`src/rtl/fifo_rd_stream.sv`:
```
`default_nettype none
// ============================================================================
// Module   : fifo_rd_stream
// Purpose  : Read-side drain stage for the async FIFO. Pops words with the
//            rempty/r_inc pair and presents them on a registered valid/ready
//            stream through a 2-entry skid buffer (main + skid registers).
//            r_inc depends only on state and rempty, never on out_ready.
// Ports    : clk        read-domain clock
//            rst        asynchronous active-high reset
//            rempty     FIFO empty flag
//            r_data     FIFO read data (valid while rempty=0)
//            r_inc      FIFO pop strobe
//            out_valid  stream valid (registered)
//            out_ready  consumer ready
//            out_data   stream data (registered, main register)
//            out_par    even parity of out_data (FIFO_RD_STREAM_PARITY_EN only)
//            level      words held, 0..2 (registered)
// Options  : `define FIFO_RD_STREAM_PARITY_EN adds per-entry parity and out_par
// Revision : 1.0 - initial release
// ============================================================================
module fifo_rd_stream #(
  parameter int DATA_WIDTH = 8
) (
  input  logic                  clk,
  input  logic                  rst,
  input  logic                  rempty,
  input  logic [DATA_WIDTH-1:0] r_data,
  output logic                  r_inc,
  output logic                  out_valid,
  input  logic                  out_ready,
  output logic [DATA_WIDTH-1:0] out_data,
`ifdef FIFO_RD_STREAM_PARITY_EN
  output logic                  out_par,
`endif
  output logic [1:0]            level
);

  typedef enum logic [1:0] {
    ST_EMPTY = 2'd0,
    ST_HALF  = 2'd1,
    ST_FULL  = 2'd2
  } state_t;

  state_t                state_q, state_d;
  logic                  valid_q, valid_d;
  logic [1:0]            level_q, level_d;
  logic [DATA_WIDTH-1:0] main_q, main_d;
  logic [DATA_WIDTH-1:0] skid_q, skid_d;

  logic push;
  logic pop;
  // Load selects shared by the data and parity storage so both always move
  // together.
  logic main_from_rd;
  logic main_from_skid;
  logic skid_from_rd;

  // Pop strobe never looks at out_ready; it only needs to know a slot is free.
  assign r_inc = !rst && !rempty && (state_q != ST_FULL);
  assign push  = r_inc;
  assign pop   = valid_q && out_ready;

  always_comb begin
    state_d        = state_q;
    main_from_rd   = 1'b0;
    main_from_skid = 1'b0;
    skid_from_rd   = 1'b0;
    case (state_q)
      ST_EMPTY: begin
        if (push) begin
          main_from_rd = 1'b1;
          state_d      = ST_HALF;
        end
      end
      ST_HALF: begin
        if (push && pop) begin
          main_from_rd = 1'b1;
        end else if (push) begin
          skid_from_rd = 1'b1;
          state_d      = ST_FULL;
        end else if (pop) begin
          state_d      = ST_EMPTY;
        end
      end
      ST_FULL: begin
        if (pop) begin
          main_from_skid = 1'b1;
          state_d        = ST_HALF;
        end
      end
      default: state_d = ST_EMPTY;
    endcase
  end

  always_comb begin
    main_d = main_q;
    skid_d = skid_q;
    if (main_from_rd)   main_d = r_data;
    if (main_from_skid) main_d = skid_q;
    if (skid_from_rd)   skid_d = r_data;
    valid_d = (state_d != ST_EMPTY);
    case (state_d)
      ST_HALF: level_d = 2'd1;
      ST_FULL: level_d = 2'd2;
      default: level_d = 2'd0;
    endcase
  end

  always_ff @(posedge clk or posedge rst) begin
    if (rst) begin
      state_q <= ST_EMPTY;
      valid_q <= 1'b0;
      level_q <= 2'd0;
      main_q  <= '0;
      skid_q  <= '0;
    end else begin
      state_q <= state_d;
      valid_q <= valid_d;
      level_q <= level_d;
      main_q  <= main_d;
      skid_q  <= skid_d;
    end
  end

  assign out_valid = valid_q;
  assign out_data  = main_q;
  assign level     = level_q;

`ifdef FIFO_RD_STREAM_PARITY_EN
  // Parity is captured at push and travels with its word, so out_par stays
  // aligned with out_data across the skid-to-main move.
  logic par_main_q, par_main_d;
  logic par_skid_q, par_skid_d;

  always_comb begin
    par_main_d = par_main_q;
    par_skid_d = par_skid_q;
    if (main_from_rd)   par_main_d = ^r_data;
    if (main_from_skid) par_main_d = par_skid_q;
    if (skid_from_rd)   par_skid_d = ^r_data;
  end

  always_ff @(posedge clk or posedge rst) begin
    if (rst) begin
      par_main_q <= 1'b0;
      par_skid_q <= 1'b0;
    end else begin
      par_main_q <= par_main_d;
      par_skid_q <= par_skid_d;
    end
  end

  assign out_par = par_main_q;
`endif

endmodule
`default_nettype wire

```
`config.mk`:
```
export PLATFORM = asap7
export DESIGN_NAME = fifo_rd_stream
export DESIGN_NICKNAME = d
export VERILOG_FILES = /design/src/rtl/fifo_rd_stream.sv
export SDC_FILE = /design/constraint.sdc
export NUM_CORES = 1
export LEC_CHECK = 0
export ABC_CLOCK_PERIOD_IN_PS = 210
export BUFFER_PORTS_ARGS = -buffer_cell BUFx2_ASAP7_75t_R
export CAP_MARGIN = 20
export CORE_ASPECT_RATIO = 0.7
export CORE_UTILIZATION = 40
export CORNER = BC
export CTS_BUF_LIST = BUFx16f_ASAP7_75t_R
export DETAILED_ROUTE_END_ITERATION = 6
export SLEW_MARGIN = 10
export SYNTH_ARGS = -nofsm -noshare
export SYNTH_HDL_FRONTEND = slang
export SYNTH_SLANG_ARGS = --single-unit
```
`constraint.sdc`:
```
# times in ps, capacitances in fF
create_clock -name clk -period 210 [get_ports clk]
set_clock_uncertainty 15 [all_clocks]
set_input_delay 42 -clock clk [delete_from_list [all_inputs] [get_ports clk]]
set_output_delay 42 -clock clk [all_outputs]
set_load 2 [all_outputs]
```
`asap7_excerpts/config.mk`:
```
# Excerpt of asap7/config.mk
# The design's config.mk overrides what is set with ?=.
export DONT_USE_CELLS          = *x1p*_ASAP7* *xp*_ASAP7*
export DONT_USE_CELLS          += SDF* ICG*
export IO_PLACER_H             ?= M4
export IO_PLACER_V             ?= M5
export PLACE_DENSITY ?= 0.60
export MIN_ROUTING_LAYER       ?= M2
export MIN_CLK_ROUTING_LAYER   ?= M4
export MAX_ROUTING_LAYER       ?= M7
```
`asap7_excerpts/tech.lef`:
```
# Excerpt of asap7/lef/asap7_tech_1x_201209.lef
LAYER M1
  TYPE ROUTING ;
  DIRECTION VERTICAL ;
  PITCH 0.036 ;
  WIDTH 0.018 ;
END M1
LAYER M2
  TYPE ROUTING ;
  DIRECTION HORIZONTAL ;
  WIDTH 0.018 ;
  PITCH 0.045 0.036 ;
END M2
LAYER M3
  TYPE ROUTING ;
  DIRECTION VERTICAL ;
  PITCH 0.036 ;
  WIDTH 0.018 ;
END M3
LAYER M4
  TYPE ROUTING ;
  DIRECTION HORIZONTAL ;
  PITCH 0.048 ;
  WIDTH 0.024 ;
END M4
LAYER M5
  TYPE ROUTING ;
  DIRECTION VERTICAL ;
  PITCH 0.048 ;
  WIDTH 0.024 ;
END M5
LAYER M6
  TYPE ROUTING ;
  DIRECTION HORIZONTAL ;
  PITCH 0.064 ;
  WIDTH 0.032 ;
END M6
LAYER M7
  TYPE ROUTING ;
  DIRECTION VERTICAL ;
  PITCH 0.064 ;
  WIDTH 0.032 ;
  TYPE ROUTING ;
  DIRECTION VERTICAL ;
END M7
# Excerpt of asap7/lef/asap7sc7p5t_28_R_1x_220121a.lef
SITE asap7sc7p5t
  CLASS CORE ;
  SIZE 0.054 BY 0.270 ;
END asap7sc7p5t
```
`asap7_excerpts/setRC.tcl`:
```
# Excerpt of asap7/setRC.tcl
# kohm/um and fF/um, for estimates until the routed wires are extracted.
set_layer_rc -layer M2 -resistance 4.62311E-02 -capacitance 1.84542E-01
set_layer_rc -layer M3 -resistance 3.63251E-02 -capacitance 1.53955E-01
set_layer_rc -layer M4 -resistance 2.03083E-02 -capacitance 1.89434E-01
set_layer_rc -layer M5 -resistance 1.93005E-02 -capacitance 1.71593E-01
set_layer_rc -layer M6 -resistance 1.18619E-02 -capacitance 1.76146E-01
set_layer_rc -layer M7 -resistance 1.25311E-02 -capacitance 1.47030E-01
set_wire_rc -signal -resistance 3.23151E-02 -capacitance 1.73323E-01
set_wire_rc -clock -resistance 5.13971E-02 -capacitance 1.44549E-01
```
`asap7_excerpts/cells.lib`:
```
/* Parts of the Liberty data used for synthesis and timing (excerpt, values as in the source).
   Cells: for some kinds of gate, the type with the most total area after synthesis of run 1. Some
   cells of the worst setup path after layout of run 1 are included. Delay tables are given for some
   arcs of that path, cut to the rows and columns near its slews and loads. The other tables are
   samples, cut to their first index points. Units and nominal conditions, the same in each file,
   are given once. Other cells, attributes and tables are omitted. */
/* asap7/lib/NLDM/asap7sc7p5t_AO_RVT_FF_nldm_211120.lib.gz */
library (asap7sc7p5t_AO_RVT_FF_nldm_211120) {
  delay_model : table_lookup;
  capacitive_load_unit (1,ff);
  leakage_power_unit : "1pW";
  time_unit : "1ps";
  voltage_unit : "1V";
  nom_temperature : 0;
  nom_voltage : 0.77;
  operating_conditions (PVT_0P77V_0C) {
    process : 1;
    temperature : 0;
    voltage : 0.77;
  }
  power_lut_template (power_template_7x7_x1) {
    variable_1 : input_transition_time;
    variable_2 : total_output_net_capacitance;
  }
  cell (AO21x1_ASAP7_75t_R) {
    area : 0.08748;
    leakage_power () {
      value : 82.0151;
    }
    pin (Y) {
      direction : output;
      function : "(A1 * A2) + (B)";
      internal_power () {
        related_pin : "B";
        when : "(!A1 * !A2)";
        rise_power (power_template_7x7_x1) {
          index_1 ("5, 10, 20");
          index_2 ("0.72, 1.44");
          values ( \
            "0.124563, 0.130423", \
            "0.118582, 0.123404", \
            "0.11508, 0.119451" \
          );
        }
      }
    }
    pin (A1) {
      direction : input;
      capacitance : 0.620008;
    }
    pin (A2) {
      direction : input;
      capacitance : 0.634173;
    }
    pin (B) {
      direction : input;
      capacitance : 0.634463;
    }
  }
}
/* asap7/lib/NLDM/asap7sc7p5t_INVBUF_RVT_FF_nldm_220122.lib.gz */
library (asap7sc7p5t_INVBUF_RVT_FF_nldm_211120) {
  lu_table_template (delay_template_7x7_x1) {
    variable_1 : input_net_transition;
    variable_2 : total_output_net_capacitance;
  }
  cell (BUFx2_ASAP7_75t_R) {
    area : 0.0729;
    pin (Y) {
      direction : output;
      function : "A";
      timing () {
        related_pin : "A";
        timing_sense : positive_unate;
        timing_type : combinational;
        cell_rise (delay_template_7x7_x1) {
          index_1 ("20, 40");
          index_2 ("1.44, 2.88, 5.76");
          values ( \
            "17.1077, 19.4002, 23.4934", \
            "20.8177, 23.184, 27.2907" \
          );
        }
      }
    }
    pin (A) {
      direction : input;
      capacitance : 0.577042;
    }
  }
  cell (BUFx3_ASAP7_75t_R) {
    area : 0.08748;
    pin (Y) {
      direction : output;
      function : "A";
      timing () {
        related_pin : "A";
        timing_sense : positive_unate;
        timing_type : combinational;
        cell_rise (delay_template_7x7_x1) {
          index_1 ("10, 20");
          index_2 ("5.76, 11.52");
          values ( \
            "17.6644, 22.9715", \
            "20.3944, 25.6585" \
          );
        }
      }
    }
    pin (A) {
      direction : input;
      capacitance : 0.693513;
    }
  }
  cell (INVx1_ASAP7_75t_R) {
    area : 0.04374;
    pin (Y) {
      direction : output;
      function : "!A";
      timing () {
        related_pin : "A";
        timing_sense : negative_unate;
        timing_type : combinational;
        cell_rise (delay_template_7x7_x1) {
          index_1 ("20, 40");
          index_2 ("1.44, 2.88, 5.76");
          values ( \
            "11.5546, 16.0743, 23.6779", \
            "15.3862, 21.4407, 30.6086" \
          );
        }
      }
    }
    pin (A) {
      direction : input;
      capacitance : 0.683716;
    }
  }
}
/* asap7/lib/NLDM/asap7sc7p5t_SIMPLE_RVT_FF_nldm_211120.lib.gz */
library (asap7sc7p5t_SIMPLE_RVT_FF_nldm_250407) {
  cell (AND5x1_ASAP7_75t_R) {
    area : 0.11664;
    cell_leakage_power : 56.8964;
    leakage_power () {
      value : 56.8964;
    }
    pin (Y) {
      direction : output;
      function : "(A * B * C * D * E)";
    }
    pin (A) {
      direction : input;
      capacitance : 0.565781;
    }
    pin (B) {
      direction : input;
      capacitance : 0.521039;
    }
    pin (C) {
      direction : input;
      capacitance : 0.519626;
    }
    pin (D) {
      direction : input;
      capacitance : 0.519304;
    }
    pin (E) {
      direction : input;
      capacitance : 0.560405;
    }
  }
}
/* asap7/lib/NLDM/asap7sc7p5t_SEQ_RVT_FF_nldm_220123.lib */
library (asap7sc7p5t_SEQ_RVT_FF_nldm_220123) {
  lu_table_template (delay_template_7x7) {
    variable_1 : input_net_transition;
    variable_2 : total_output_net_capacitance;
  }
  power_lut_template (passive_power_template_7x1) {
    variable_1 : input_transition_time;
  }
  cell (DFFASRHQNx1_ASAP7_75t_R) {
    area : 0.37908;
    leakage_power () {
      value : 190.671;
    }
    pin (QN) {
      direction : output;
      function : "IQN";
      timing () {
        related_pin : "CLK";
        timing_sense : non_unate;
        timing_type : rising_edge;
        cell_fall (delay_template_7x7) {
          index_1 ("5, 10, 20");
          index_2 ("0.72, 1.44, 2.88");
          values ( \
            "36.5224, 40.4407, 46.7566", \
            "38.0546, 41.9779, 48.2945", \
            "40.8568, 44.7739, 51.0991" \
          );
        }
      }
    }
    pin (CLK) {
      direction : input;
      capacitance : 0.503152;
      internal_power () {
        when : "(!D * !RESETN * !SETN * !QN)";
        rise_power (passive_power_template_7x1) {
          index_1 ("5, 10, 20");
          values ( \
            "0.3345, 0.32966, 0.324972" \
          );
        }
      }
    }
    pin (D) {
      direction : input;
      capacitance : 0.623429;
    }
    pin (RESETN) {
      direction : input;
      capacitance : 0.802909;
    }
    pin (SETN) {
      direction : input;
      capacitance : 1.16446;
    }
    ff (IQN,IQNN) {
      clear : "!SETN";
      clocked_on : "CLK";
      next_state : "!D";
      preset : "!RESETN";
    }
  }
}
```
# --- Word-level counts from Yosys, hierarchy flattened ---
# Index checks and enable logic that the tools add are counted.
totals:
  in_bits: 12
  word_cells: 35
  register_bits: 21
  output_inout_bits: 12
op_classes:
  n_eq_ne: 5
  n_reduce_logical: 9
  mux: 16
ops:
  columns: ["cell", "n"]
  rows:
  - ["two-way mux 8 bit", 2]
  - ["two-way mux 2 bit", 5]
  - ["two-way mux 1 bit", 6]
  - ["one-hot mux 2 bit (3 select lines)", 1]
  - ["== test 2 x 1 -> 1 bit, second input constant", 2]
  - ["== test 2 bit, second input constant", 2]
  - ["logical AND 1 bit", 4]
  - ["one-hot mux 2 bit (2 select lines)", 1]
  - ["nonzero test 2 bit", 2]
  - ["logical NOT 1 bit", 2]
  - ["logical NOT 2 bit", 1]
  - ["!= test 2 bit, second input constant", 1]
  - ["one-hot mux 1 bit (2 select lines)", 1]

# --- Depth between registers and ports, before layout ---
# Gate-level depths: netlist of run 1.
depth:
  depth_word: 8
  ltp_mapped: 6
  ltp_nobuf: 4

# --- Least setup slack after synthesis of run 1 ---
# Ideal clock, no wire load.
synth_timing:
  kind: "flip-flop to flip-flop"
  start: "register, netlist name level[1]"
  end: "register main_q[0], in the netlist out_data[0]"
  n_path_buf: 1
  slack_ps: 31.3
  required_ps: 180.3
  synth_period_minus_slack_ps: 178.7
  stages_incl_launch_ff: 6
  arrival_ps: 149.0
  setup_ps: 14.7
  path_cell_list: "DFFASRHQNx1 > INVx1 > OR4x1 > BUFx2 > NAND3x2 > AO21x2"
synth_rtl:
  columns: ["element", "line", "rtl"]
  rows:
  - ["end signal, assigned", "120", "main_q <= main_d;"]
  - ["end, declared", "47", "logic [DATA_WIDTH-1:0] main_q, main_d;"]

# --- Worst setup path after layout of run 1 ---
layout_timing:
  start: "register valid_q, in the netlist out_valid"
  end: "output out_valid"
layout_rtl:
  columns: ["element", "line", "rtl"]
  rows:
  - ["start, declared", "45", "logic valid_q, valid_d;"]
  - ["start signal, assigned", "118", "valid_q <= valid_d;"]
  - ["end, declared", "29", "output logic out_valid,"]
# No word-level cell between the ends.

# --- Cells and area after synthesis of run 1, for the excerpt's cell types ---
synth_cells_by_type:
  columns: ["cell_type", "n", "total_area_um2"]
  rows:
  - ["DFFASRHQNx1", 19, 7.203]
  - ["AO21x1", 13, 1.137]
  - ["AND5x1", 8, 0.933]
  - ["INVx1", 20, 0.875]
  - ["BUFx2", 5, 0.364]
  - ["BUFx3", 2, 0.175]
  - ["types not in the excerpt (17)", 49, 5.220]
  - ["total", 116, 15.907]

# --- Worst setup path after layout of run 1, arc by arc ---
# Extracted parasitics: loads include the wires, and delays are computed at the effective capacitance, not at the whole load.
layout_path_start:
  kind: "flip-flop to output port"
  launch_clk_at_ps: 27.9
layout_path_arcs:
  columns: ["cell_type", "pins", "edge_in_out", "input_wire_delay_ps", "input_slew_ps", "fanout", "output_load_fF", "arc_delay_ps", "t_out_ps"]
  rows:
  - ["DFFASRHQNx1", "CLK to QN", "rise to fall", 0.0, 7.6, 3, 2.15, 44.3, 72.2]
  - ["INVx1", "A to Y", "fall to rise", 0.2, 23.5, 2, 1.54, 12.5, 84.9]
  - ["BUFx3", "A to Y", "rise to rise", 0.1, 15.3, 11, 8.08, 20.9, 106.0]
  - ["BUFx2", "A to Y", "rise to rise", 0.7, 20.1, 1, 2.17, 18.2, 124.8]
layout_capture:
  arrival_ps: 125.0
  required_ps: 153.0
  slack_ps: 28.0

==> qor.txt, run 1 <==
Max cap viols -> 0
Status -> finished, final reports clean
Max VDD drop -> 10,700 uV
Number of global-route vias before repair -> 1,196
Cell area power density -> 40,200 nW/um^2
Placed cells -> 195
Mapped cell area -> 15.9 um^2
Die width -> 9.54 um
Crit Reg-Reg Endpoint -> out_data[6]$_DFFE_PP0P_
DRT iter0 DRCs -> 12
CTS tree -> built
Yosys warns -> 1
Gr usage total -> 6.34%
Routability Congestion -> 0.515
Post-CTS sizing -> 0
Clk slew on worst S/H paths -> 8 ps
Routed Antenna Nets -> 0
Worst R2R Path Depth -> 5
Die height -> 7.28 um
M3 routed WL -> 156 um
Vias per inst -> 6.29
Post-Layout Cell Count -> 199
Pin slew with the least headroom to its limit -> 119 ps
Minimum clock period -> 182 ps
Antenna diode count -> 0
Worst Hold Class -> in -> reg
Most frequent cells in the layout -> BUFx2 (23), INVx1 (20), DFFASRHQNx1 (19), TIEHIx1 (19), AO21x1 (13)
#FFs+latches synth -> 19
Layout Nets -> 174
RSZ-0062 raised after global routing -> no
Longest Clk Path Bufs -> 2
Worst-Skew Late Latency -> 28 ps
Main flop type after synthesis -> DFFASRHQNx1
Crit path DAT -> 125 ps
Drt total wl -> 325 um
RR Startpoint -> level[1]$_DFF_PP0_
H-tree levels -> 1
CP required -> 153 ps
Clock Sink Count -> 19
Sequential fraction of the synthesis area -> 45.3%
Global route overflow -> 0
CORE AREA -> 38.5 um^2
Worst setup path endpoint -> out_valid
Final period util -> 86.7%
Cells after Synth -> 116
Critical Path Source Type -> flop
Pins over their slew limit -> 0
Core Util, Final -> 52.8%
Setup Fix Bufs, Post-CTS -> 0
Crit Path Max Fanout -> 11
Layout cell share with drive strength beyond 1 -> 35.4%
Die area -> 69.4 um^2
DRT Pass-1 Iters -> 2
IO Pins -> 24
Rel. slew slack -> 62.8%
Vias -> 1,251
# setup viols final -> 0
Top sig layer -> M5
DRT M2 WL -> 131 um
Final hold vios -> 0
Most common cell after layout, fill and taps aside -> BUFx2
Kind of critical path -> reg -> out
M4 WL -> 26 um
CP startpoint -> out_valid$_DFF_PP0_
Row cnt -> 19
First-pass GRT wire length -> 536 um
FMAX -> 5490 MHz
Netlist cell types -> 23
Worst reg2reg setup slack -> 33 ps
Routed length per instance -> 1.63 um
Leak pwr -> 0.00993 uW
Pin count of the biggest net entering global routing -> 20
Mean Syn Cell Area -> 0.137 um^2
Setup TNS -> 0 ps
Worst Setup End Kind -> primary output
Area Overhead vs Synth -> 27.9%
FILL cells -> 216
PortBufs -> 23
Initial Util -> 41.3%
Cts bufs inserted -> 3
CTS root buffer -> BUFx16f
Hold buffer count at cts -> 0
Residual DRC count -> 0
Post-DP HPWL -> 249 um
Async SR Flop Fraction -> 100%
==> report_power, final <==
| part | internal (uW) | leakage, uW | total (uW) | switching, uW |
|---|---|---|---|---|
| registers | 236 | 0.00222 | 263 | 26.6 |
| logic | 180 | 0.00669 | 369 | 189 |
| clock network | 132 | 0.00101 | 187 | 55.3 |
==> worst min path at each step <==
stage | end | slack, ps | cells after the start | startpoint
2_1_floorplan | skid_q[7]$_DFFE_PP0P_ | 33 | 2 | skid_q[7]$_DFFE_PP0P_
3_3_place_gp | skid_q[3]$_DFFE_PP0P_ | 35 | 2 | skid_q[3]$_DFFE_PP0P_
3_5_place_dp | skid_q[3]$_DFFE_PP0P_ | 34 | 2 | skid_q[3]$_DFFE_PP0P_
4_1_cts | skid_q[3]$_DFFE_PP0P_ | 28 | 3 | r_data[3]
6_report | skid_q[4]$_DFFE_PP0P_ | 28 | 3 | r_data[4]
5_1_grt | skid_q[4]$_DFFE_PP0P_ | 27 | 3 | r_data[4]
==> metrics by stage <==
stage                     total power, uW  setup slack, ps  hold WS [ps]  instance area, um^2
final                                 819             28.0          28.1                 20.3
after global routing                  845             24.1          27.4                 20.3
after CTS                             823             27.5          28.2                 20.3
after detailed placement              634             22.2          34.4                 19.3
after global placement                629             24.3          34.8                 19.3
after floorplan                       553             31.3          32.7                 16.7
==> Yosys cell counts (2+ instances only) <==
| master | count | area (um^2) |
|---|---|---|
| INVx1 | 20 | 0.875 |
| DFFASRHQNx1 | 19 | 7.20 |
| AO21x1 | 13 | 1.14 |
| OA21x2 | 9 | 0.919 |
| AND4x1 | 8 | 0.816 |
| AND5x1 | 8 | 0.933 |
| AO21x2 | 8 | 0.816 |
| OR3x1 | 8 | 0.700 |
| BUFx2 | 5 | 0.365 |
| NAND2x1 | 3 | 0.262 |
| BUFx3 | 2 | 0.175 |
| OR4x1 | 2 | 0.204 |
==> logic make-up after synthesis <==
group / count (synthesis) / share of synthesized area (%)
compound gates: 32 / 19.5
buf+inv: 30 / 12.0
flops: 19 / 45.3
other cells: 1 / 0.275
simple gates: 34 / 22.9
==> final cells by class <==
cell class / count / area [um^2] / area share (%)
Sequential cell: 19 / 7.20 / 35.4
Clock buffer: 3 / 0.962 / 4.73
Tap cell: 38 / 1.11 / 5.45
Multi-Input combinational cell: 66 / 6.75 / 33.2
Inverter: 21 / 0.962 / 4.73
Clock inverter: 1 / 0.0583 / 0.287
Tie cell: 19 / 0.831 / 4.09
Timing Repair Buffer: 32 / 2.46 / 12.1
==> critical path, stage by stage, from the launching register on <==
cell	delay, ps
DFFASRHQNx1	44
INVx1	13
BUFx3	21
BUFx2	18
==> layer usage <==
| layer | track usage (%) | vias to the layer above |
|---|---|---|
| M4 | 2.52 | 20 |
| M2 | 14.1 | 678 |
| M7 | 0 | - |
| M1 | - | 476 |
| M3 | 12.5 | 77 |
| M6 | 0 | 0 |
| M5 | 1.96 | 0 |
==> state kept, by name, indices dropped and copies added (netlist names) <==
name / flops
out_valid: 1
level: 2
out_data: 8
skid_q: 8
Note: power is estimated with default switching activity, not from simulation.
==> run 2: changes to the inputs <==
--- a/config.mk
+++ b/config.mk
@@ -5,6 +5,7 @@
 export SDC_FILE = /design/constraint.sdc
 export NUM_CORES = 1
 export LEC_CHECK = 0
+export ABC_AREA = 1
 export ABC_CLOCK_PERIOD_IN_PS = 210
 export BUFFER_PORTS_ARGS = -buffer_cell BUFx2_ASAP7_75t_R
 export CAP_MARGIN = 20
==> qor.txt, run 2 <==
Status -> finished, final reports clean
CORE AREA -> 42.9 um^2
Most frequent cells in the layout -> NAND2x1 (43), BUFx2 (23), INVx1 (19), DFFASRHQNx1 (19), TIEHIx1 (19)
CTS tree -> built
Sequential cell area -> 7.20 um^2
Vias per inst -> 5.33
Clock Sink Count -> 19
Yosys warns -> 1
#FFs+latches synth -> 19
DRT Pass-1 Iters -> 2
Routed Antenna Nets -> 0
Mapped cell area -> 17.8 um^2
Post-DP HPWL -> 251 um
Synth cell count leaders -> NAND2x1 (43), DFFASRHQNx1 (19), INVx1 (19)
Post-Layout Cell Count -> 220
Cell taking the most area after synthesis -> DFFASRHQNx1
Cells after Synth -> 130
Row cnt -> 20
Most common cell in the synthesized netlist -> NAND2x1
RSZ-0062 raised after global routing -> no
Final hold vios -> 0
Max VDD drop -> 9790 uV
Layout cell share with drive strength beyond 1 -> 25.0%
Vias -> 1,173
FMAX -> 5000 MHz
Cell area power density -> 36,600 nW/um^2
Antenna diode count -> 0
Die area -> 75.6 um^2
Most common cell after layout, fill and taps aside -> NAND2x1
IO Pins -> 24
CTS root buffer -> BUFx16f
Number of global-route vias before repair -> 1,131
Hold WS -> 14.3 ps
Routability Congestion -> 0.528
Placed cells -> 215
Setup TNS -> 0 ps
Hold buffer count at cts -> 0
Initial Util -> 41.5%
Main flop type after synthesis -> DFFASRHQNx1
Hold Path End -> skid_q[2]$_DFFE_PP0P_
Die width -> 9.97 um
DRT iter0 DRCs -> 28
RR Startpoint -> level[1]$_DFF_PP0_
Critical Path Source Type -> flop
Drt total wl -> 311 um
Async SR Flop Fraction -> 100%
# setup viols final -> 0
Crit path DAT -> 143 ps
Pin count of the biggest net entering global routing -> 17
Gr usage total -> 5.62%
Rel. slew slack -> 75.2%
Multi-input gate area -> 9.05 um^2
Layout Nets -> 193
Crit Path Max Fanout -> 3
Area Overhead vs Synth -> 28.1%
FILL cells -> 238
Pin slew with the least headroom to its limit -> 79.4 ps
Hold-critical path depth -> 3
Clk slew on worst S/H paths -> 9 ps
Netlist cell types -> 15
Worst reg2reg setup slack -> 26 ps
Final period util -> 95.3%
Hold_sp -> r_data[2]
Worst-Skew Late Latency -> 28 ps
Routed length per instance -> 1.41 um
Pins over their slew limit -> 0
Crit Reg-Reg Endpoint -> out_data[0]$_DFFE_PP0P_
PortBufs -> 23
Cts bufs inserted -> 3
Leak pwr -> 0.0115 uW
Max cap viols -> 0
Mean Syn Cell Area -> 0.137 um^2
Worst Setup End Kind -> primary output
Post-CTS sizing -> 0
Minimum clock period -> 200 ps
Residual DRC count -> 0
Worst R2R Path Depth -> 7
Kind of critical path -> reg -> out
Sequential fraction of the synthesis area -> 40.5%
Top post-synthesis cells by area -> DFFASRHQNx1 (40%), NAND2x1 (21%), OAI21x1 (11%)
CP required -> 153 ps
Longest Clk Path Bufs -> 2
First-pass GRT wire length -> 528 um
H-tree levels -> 1
Global route overflow -> 0
Top-area cell type share of the netlist area -> 40.5%
Worst Hold Class -> in -> reg
Die height -> 7.58 um
-- run 2: metrics by stage --
stage / total power [uW] / util (%) / setup WS (ps) / cell area [um^2]
2_1_floorplan: 565 / - / 11.4 / 18.6
3_3_place_gp: 647 / 50.6 / 17.6 / 21.7
3_5_place_dp: 649 / 50.6 / 15.3 / 21.7
4_1_cts: 843 / 53.2 / 10.5 / 22.8
5_1_grt: 868 / 53.2 / 6.17 / 22.8
6_report: 835 / 53.2 / 9.91 / 22.8
-- run 2: layer usage --
layer / GRT usage (%) / up-vias / routed length, um
M6: 0 / 0 / 0
M4: 2.37 / 15 / 22
M7: 0 / - / 0
M1: - / 473 / -
M5: 2.50 / 0 / 13
M2: 13.8 / 644 / 141
M3: 9.28 / 41 / 134
-- run 2: timing repair --
action / in CTS / in global routing
setup buffers: 1 / 0
hold endpoints to repair: 0 / 0
setup endpoints to repair: 1 / 0
-- run 2: area by class of cell --
type,instances,share of cell area (%)
Timing Repair Buffer,31,10.4
Sequential cell,19,31.6
Inverter,23,5.05
Tap cell,40,5.12
Multi-Input combinational cell,84,39.7
Tie cell,19,3.64
Clock inverter,1,0.256
Clock buffer,3,4.22
-- run 2: where the power goes --
group	total, uW	leakage, uW	switching [uW]	internal [uW]
logic	374	0.00828	239	134
registers	273	0.00217	42.7	230
clock network	188	0.00101	56.1	132
-- run 2: critical path, cell delays in order (launching register included) --
cell,delay (ps)
DFFASRHQNx1,55
INVx2,20
NOR2x2,13
NOR2x1,9
BUFx2,16
-- run 2: kinds of logic (layout without fill, tap and decap cells) --
| group | Yosys count | in the layout | share of synthesized area (%) |
|---|---|---|---|
| AND/OR/NAND/NOR | 65 | 65 | 38.4 |
| flip-flops | 19 | 19 | 40.5 |
| AO/OA/AOI/OAI | 19 | 19 | 12.4 |
| buffers and inverters | 26 | 58 | 8.44 |
| other | 1 | 19 | 0.246 |
-- run 2: how the worst max path moves through the flow --
stage	start	slack [ps]	endpoint
after floorplan	rst	11	out_data[0]$_DFFE_PP0P_
after global placement	rst	18	out_data[2]$_DFFE_PP0P_
after detailed placement	rst	15	out_data[2]$_DFFE_PP0P_
after CTS	level[0]$_DFF_PP0_	10	r_inc
after global routing	level[0]$_DFF_PP0_	6	r_inc
final	level[0]$_DFF_PP0_	10	r_inc
==> run 3: changes to the inputs <==
--- a/config.mk
+++ b/config.mk
@@ -14,6 +14,7 @@
 export CORNER = BC
 export CTS_BUF_LIST = BUFx16f_ASAP7_75t_R
 export DETAILED_ROUTE_END_ITERATION = 6
+export HOLD_SLACK_MARGIN = 15.0
 export SLEW_MARGIN = 10
 export SYNTH_ARGS = -nofsm -noshare
 export SYNTH_HDL_FRONTEND = slang
==> qor.txt, run 3 (synthesis results as in run 2) <==
Post-CTS sizing -> 0
Clock Sink Count -> 19
Drt total wl -> 310 um
Setup ws final -> 10.3 ps
Layout cell share with drive strength beyond 1 -> 27.4%
Most common cell after layout, fill and taps aside -> NAND2x1
Clk slew on worst S/H paths -> 8 ps
Vias per inst -> 5.24
Routability Congestion -> 0.528
Die width -> 9.97 um
DRT M2 WL -> 141 um
Residual DRC count -> 0
Leak pwr -> 0.0117 uW
CP required -> 153 ps
CORE AREA -> 42.9 um^2
Pin slew with the least headroom to its limit -> 79.4 ps
Initial Util -> 41.5%
Post-DP HPWL -> 251 um
Pin count of the biggest net entering global routing -> 17
Worst Setup End Kind -> primary output
Vias -> 1,184
Number of global-route vias before repair -> 1,157
Worst-Skew Late Latency -> 28 ps
Top sig layer -> M5
Cell area power density -> 36,000 nW/um^2
Longest Clk Path Bufs -> 2
Placed cells -> 215
Max VDD drop -> 9790 uV
Worst Hold Class -> in -> reg
Final hold vios -> 0
DRT Pass-1 Iters -> 2
Rel. slew slack -> 75.2%
CTS tree -> built
Area Overhead vs Synth -> 30.5%
Cts bufs inserted -> 3
Setup TNS -> 0 ps
IO Pins -> 24
Die height -> 7.58 um
Max cap viols -> 0
Global route overflow -> 0
Routed Antenna Nets -> 0
RSZ-0062 raised after global routing -> no
Crit path DAT -> 143 ps
Antenna diode count -> 0
Critical Path Source Type -> flop
Pins over their slew limit -> 0
Final period util -> 95.1%
Kind of critical path -> reg -> out
Gr usage total -> 5.65%
Most frequent cells in the layout -> NAND2x1 (43), BUFx2 (29), INVx1 (19), DFFASRHQNx1 (19), TIEHIx1 (19)
Status -> finished, final reports clean
DRT iter0 DRCs -> 25
Post-Layout Cell Count -> 226
M4 WL -> 22 um
Row cnt -> 20
# setup viols final -> 0
M3 routed WL -> 133 um
FMAX -> 5010 MHz
CTS root buffer -> BUFx16f
PortBufs -> 23
Routed length per instance -> 1.37 um
Layout Nets -> 199
Crit Path Max Fanout -> 3
Pre-CTS setup slack -> 15.3 ps
H-tree levels -> 1
First-pass GRT wire length -> 532 um
Die area -> 75.6 um^2
Minimum clock period -> 200 ps
## run 3: cell count changes in the layout (fill, tap and decap cells not counted), sizes merged
cell  change
BUF       +6
## run 3: final timing paths
| check | start | endpoint | slack (ps) | depth (start not counted) |
|---|---|---|---|---|
| min in group asynchronous | rst | skid_q[6]$_DFFE_PP0P_ | 16 | 3 |
| max reg2reg | level[1]$_DFF_PP0_ | out_data[0]$_DFFE_PP0P_ | 26 | 7 |
| min | r_data[5] | skid_q[5]$_DFFE_PP0P_ | 15 | 3 |
| min reg2reg | skid_q[2]$_DFFE_PP0P_ | skid_q[2]$_DFFE_PP0P_ | 23 | 1 |
| max in group asynchronous | rst | skid_q[7]$_DFFE_PP0P_ | 148 | 3 |
| max | level[0]$_DFF_PP0_ | r_inc | 10 | 4 |
## run 3: final cells by class
type / count / area (um^2)
clock buffer: 3 / 0.962
clock inverter: 1 / 0.0583
fill: 239 / 19.6
inverter: 23 / 1.15
multi-input combinational: 84 / 9.05
sequential: 19 / 7.20
tap: 40 / 1.17
tie: 19 / 0.831
timing repair buffer: 37 / 2.81
## run 3: through the flow
step                      utilization, %  hold slack, ps  power [uW]  cell area, um^2
after floorplan                        -            21.9         565             18.6
after global placement              50.6            23.0         647             21.7
after detailed placement            50.6            23.1         649             21.7
after CTS                           54.2            15.0         845             23.2
after global routing                54.2            15.4         871             23.2
final                               54.2            15.3         837             23.2
## run 3: what timing repair did
item,in CTS,in global routing
hold buffers,6,0
endpoints found under the setup margin,1,0
setup buffers,1,0
endpoints found under the hold margin,6,0
## run 3: layer usage
layer	vias up	GRT usage (%)
M7	-	0
M6	0	0
M5	0	2.50
M4	15	2.37
M3	43	9.36
M2	641	13.8
M1	485	-
## run 3: power breakdown
part           switching, uW  total, uW  internal [uW]
registers               42.7        273            230
clock network           56.0        188            132
logic                    240        376            136
total                    338        837            499
## run 3: worst max-delay path: stages, from the launching register on
cell and delay (ps):
DFFASRHQNx1 55, INVx2 20, NOR2x2 13, NOR2x1 9, BUFx2 16
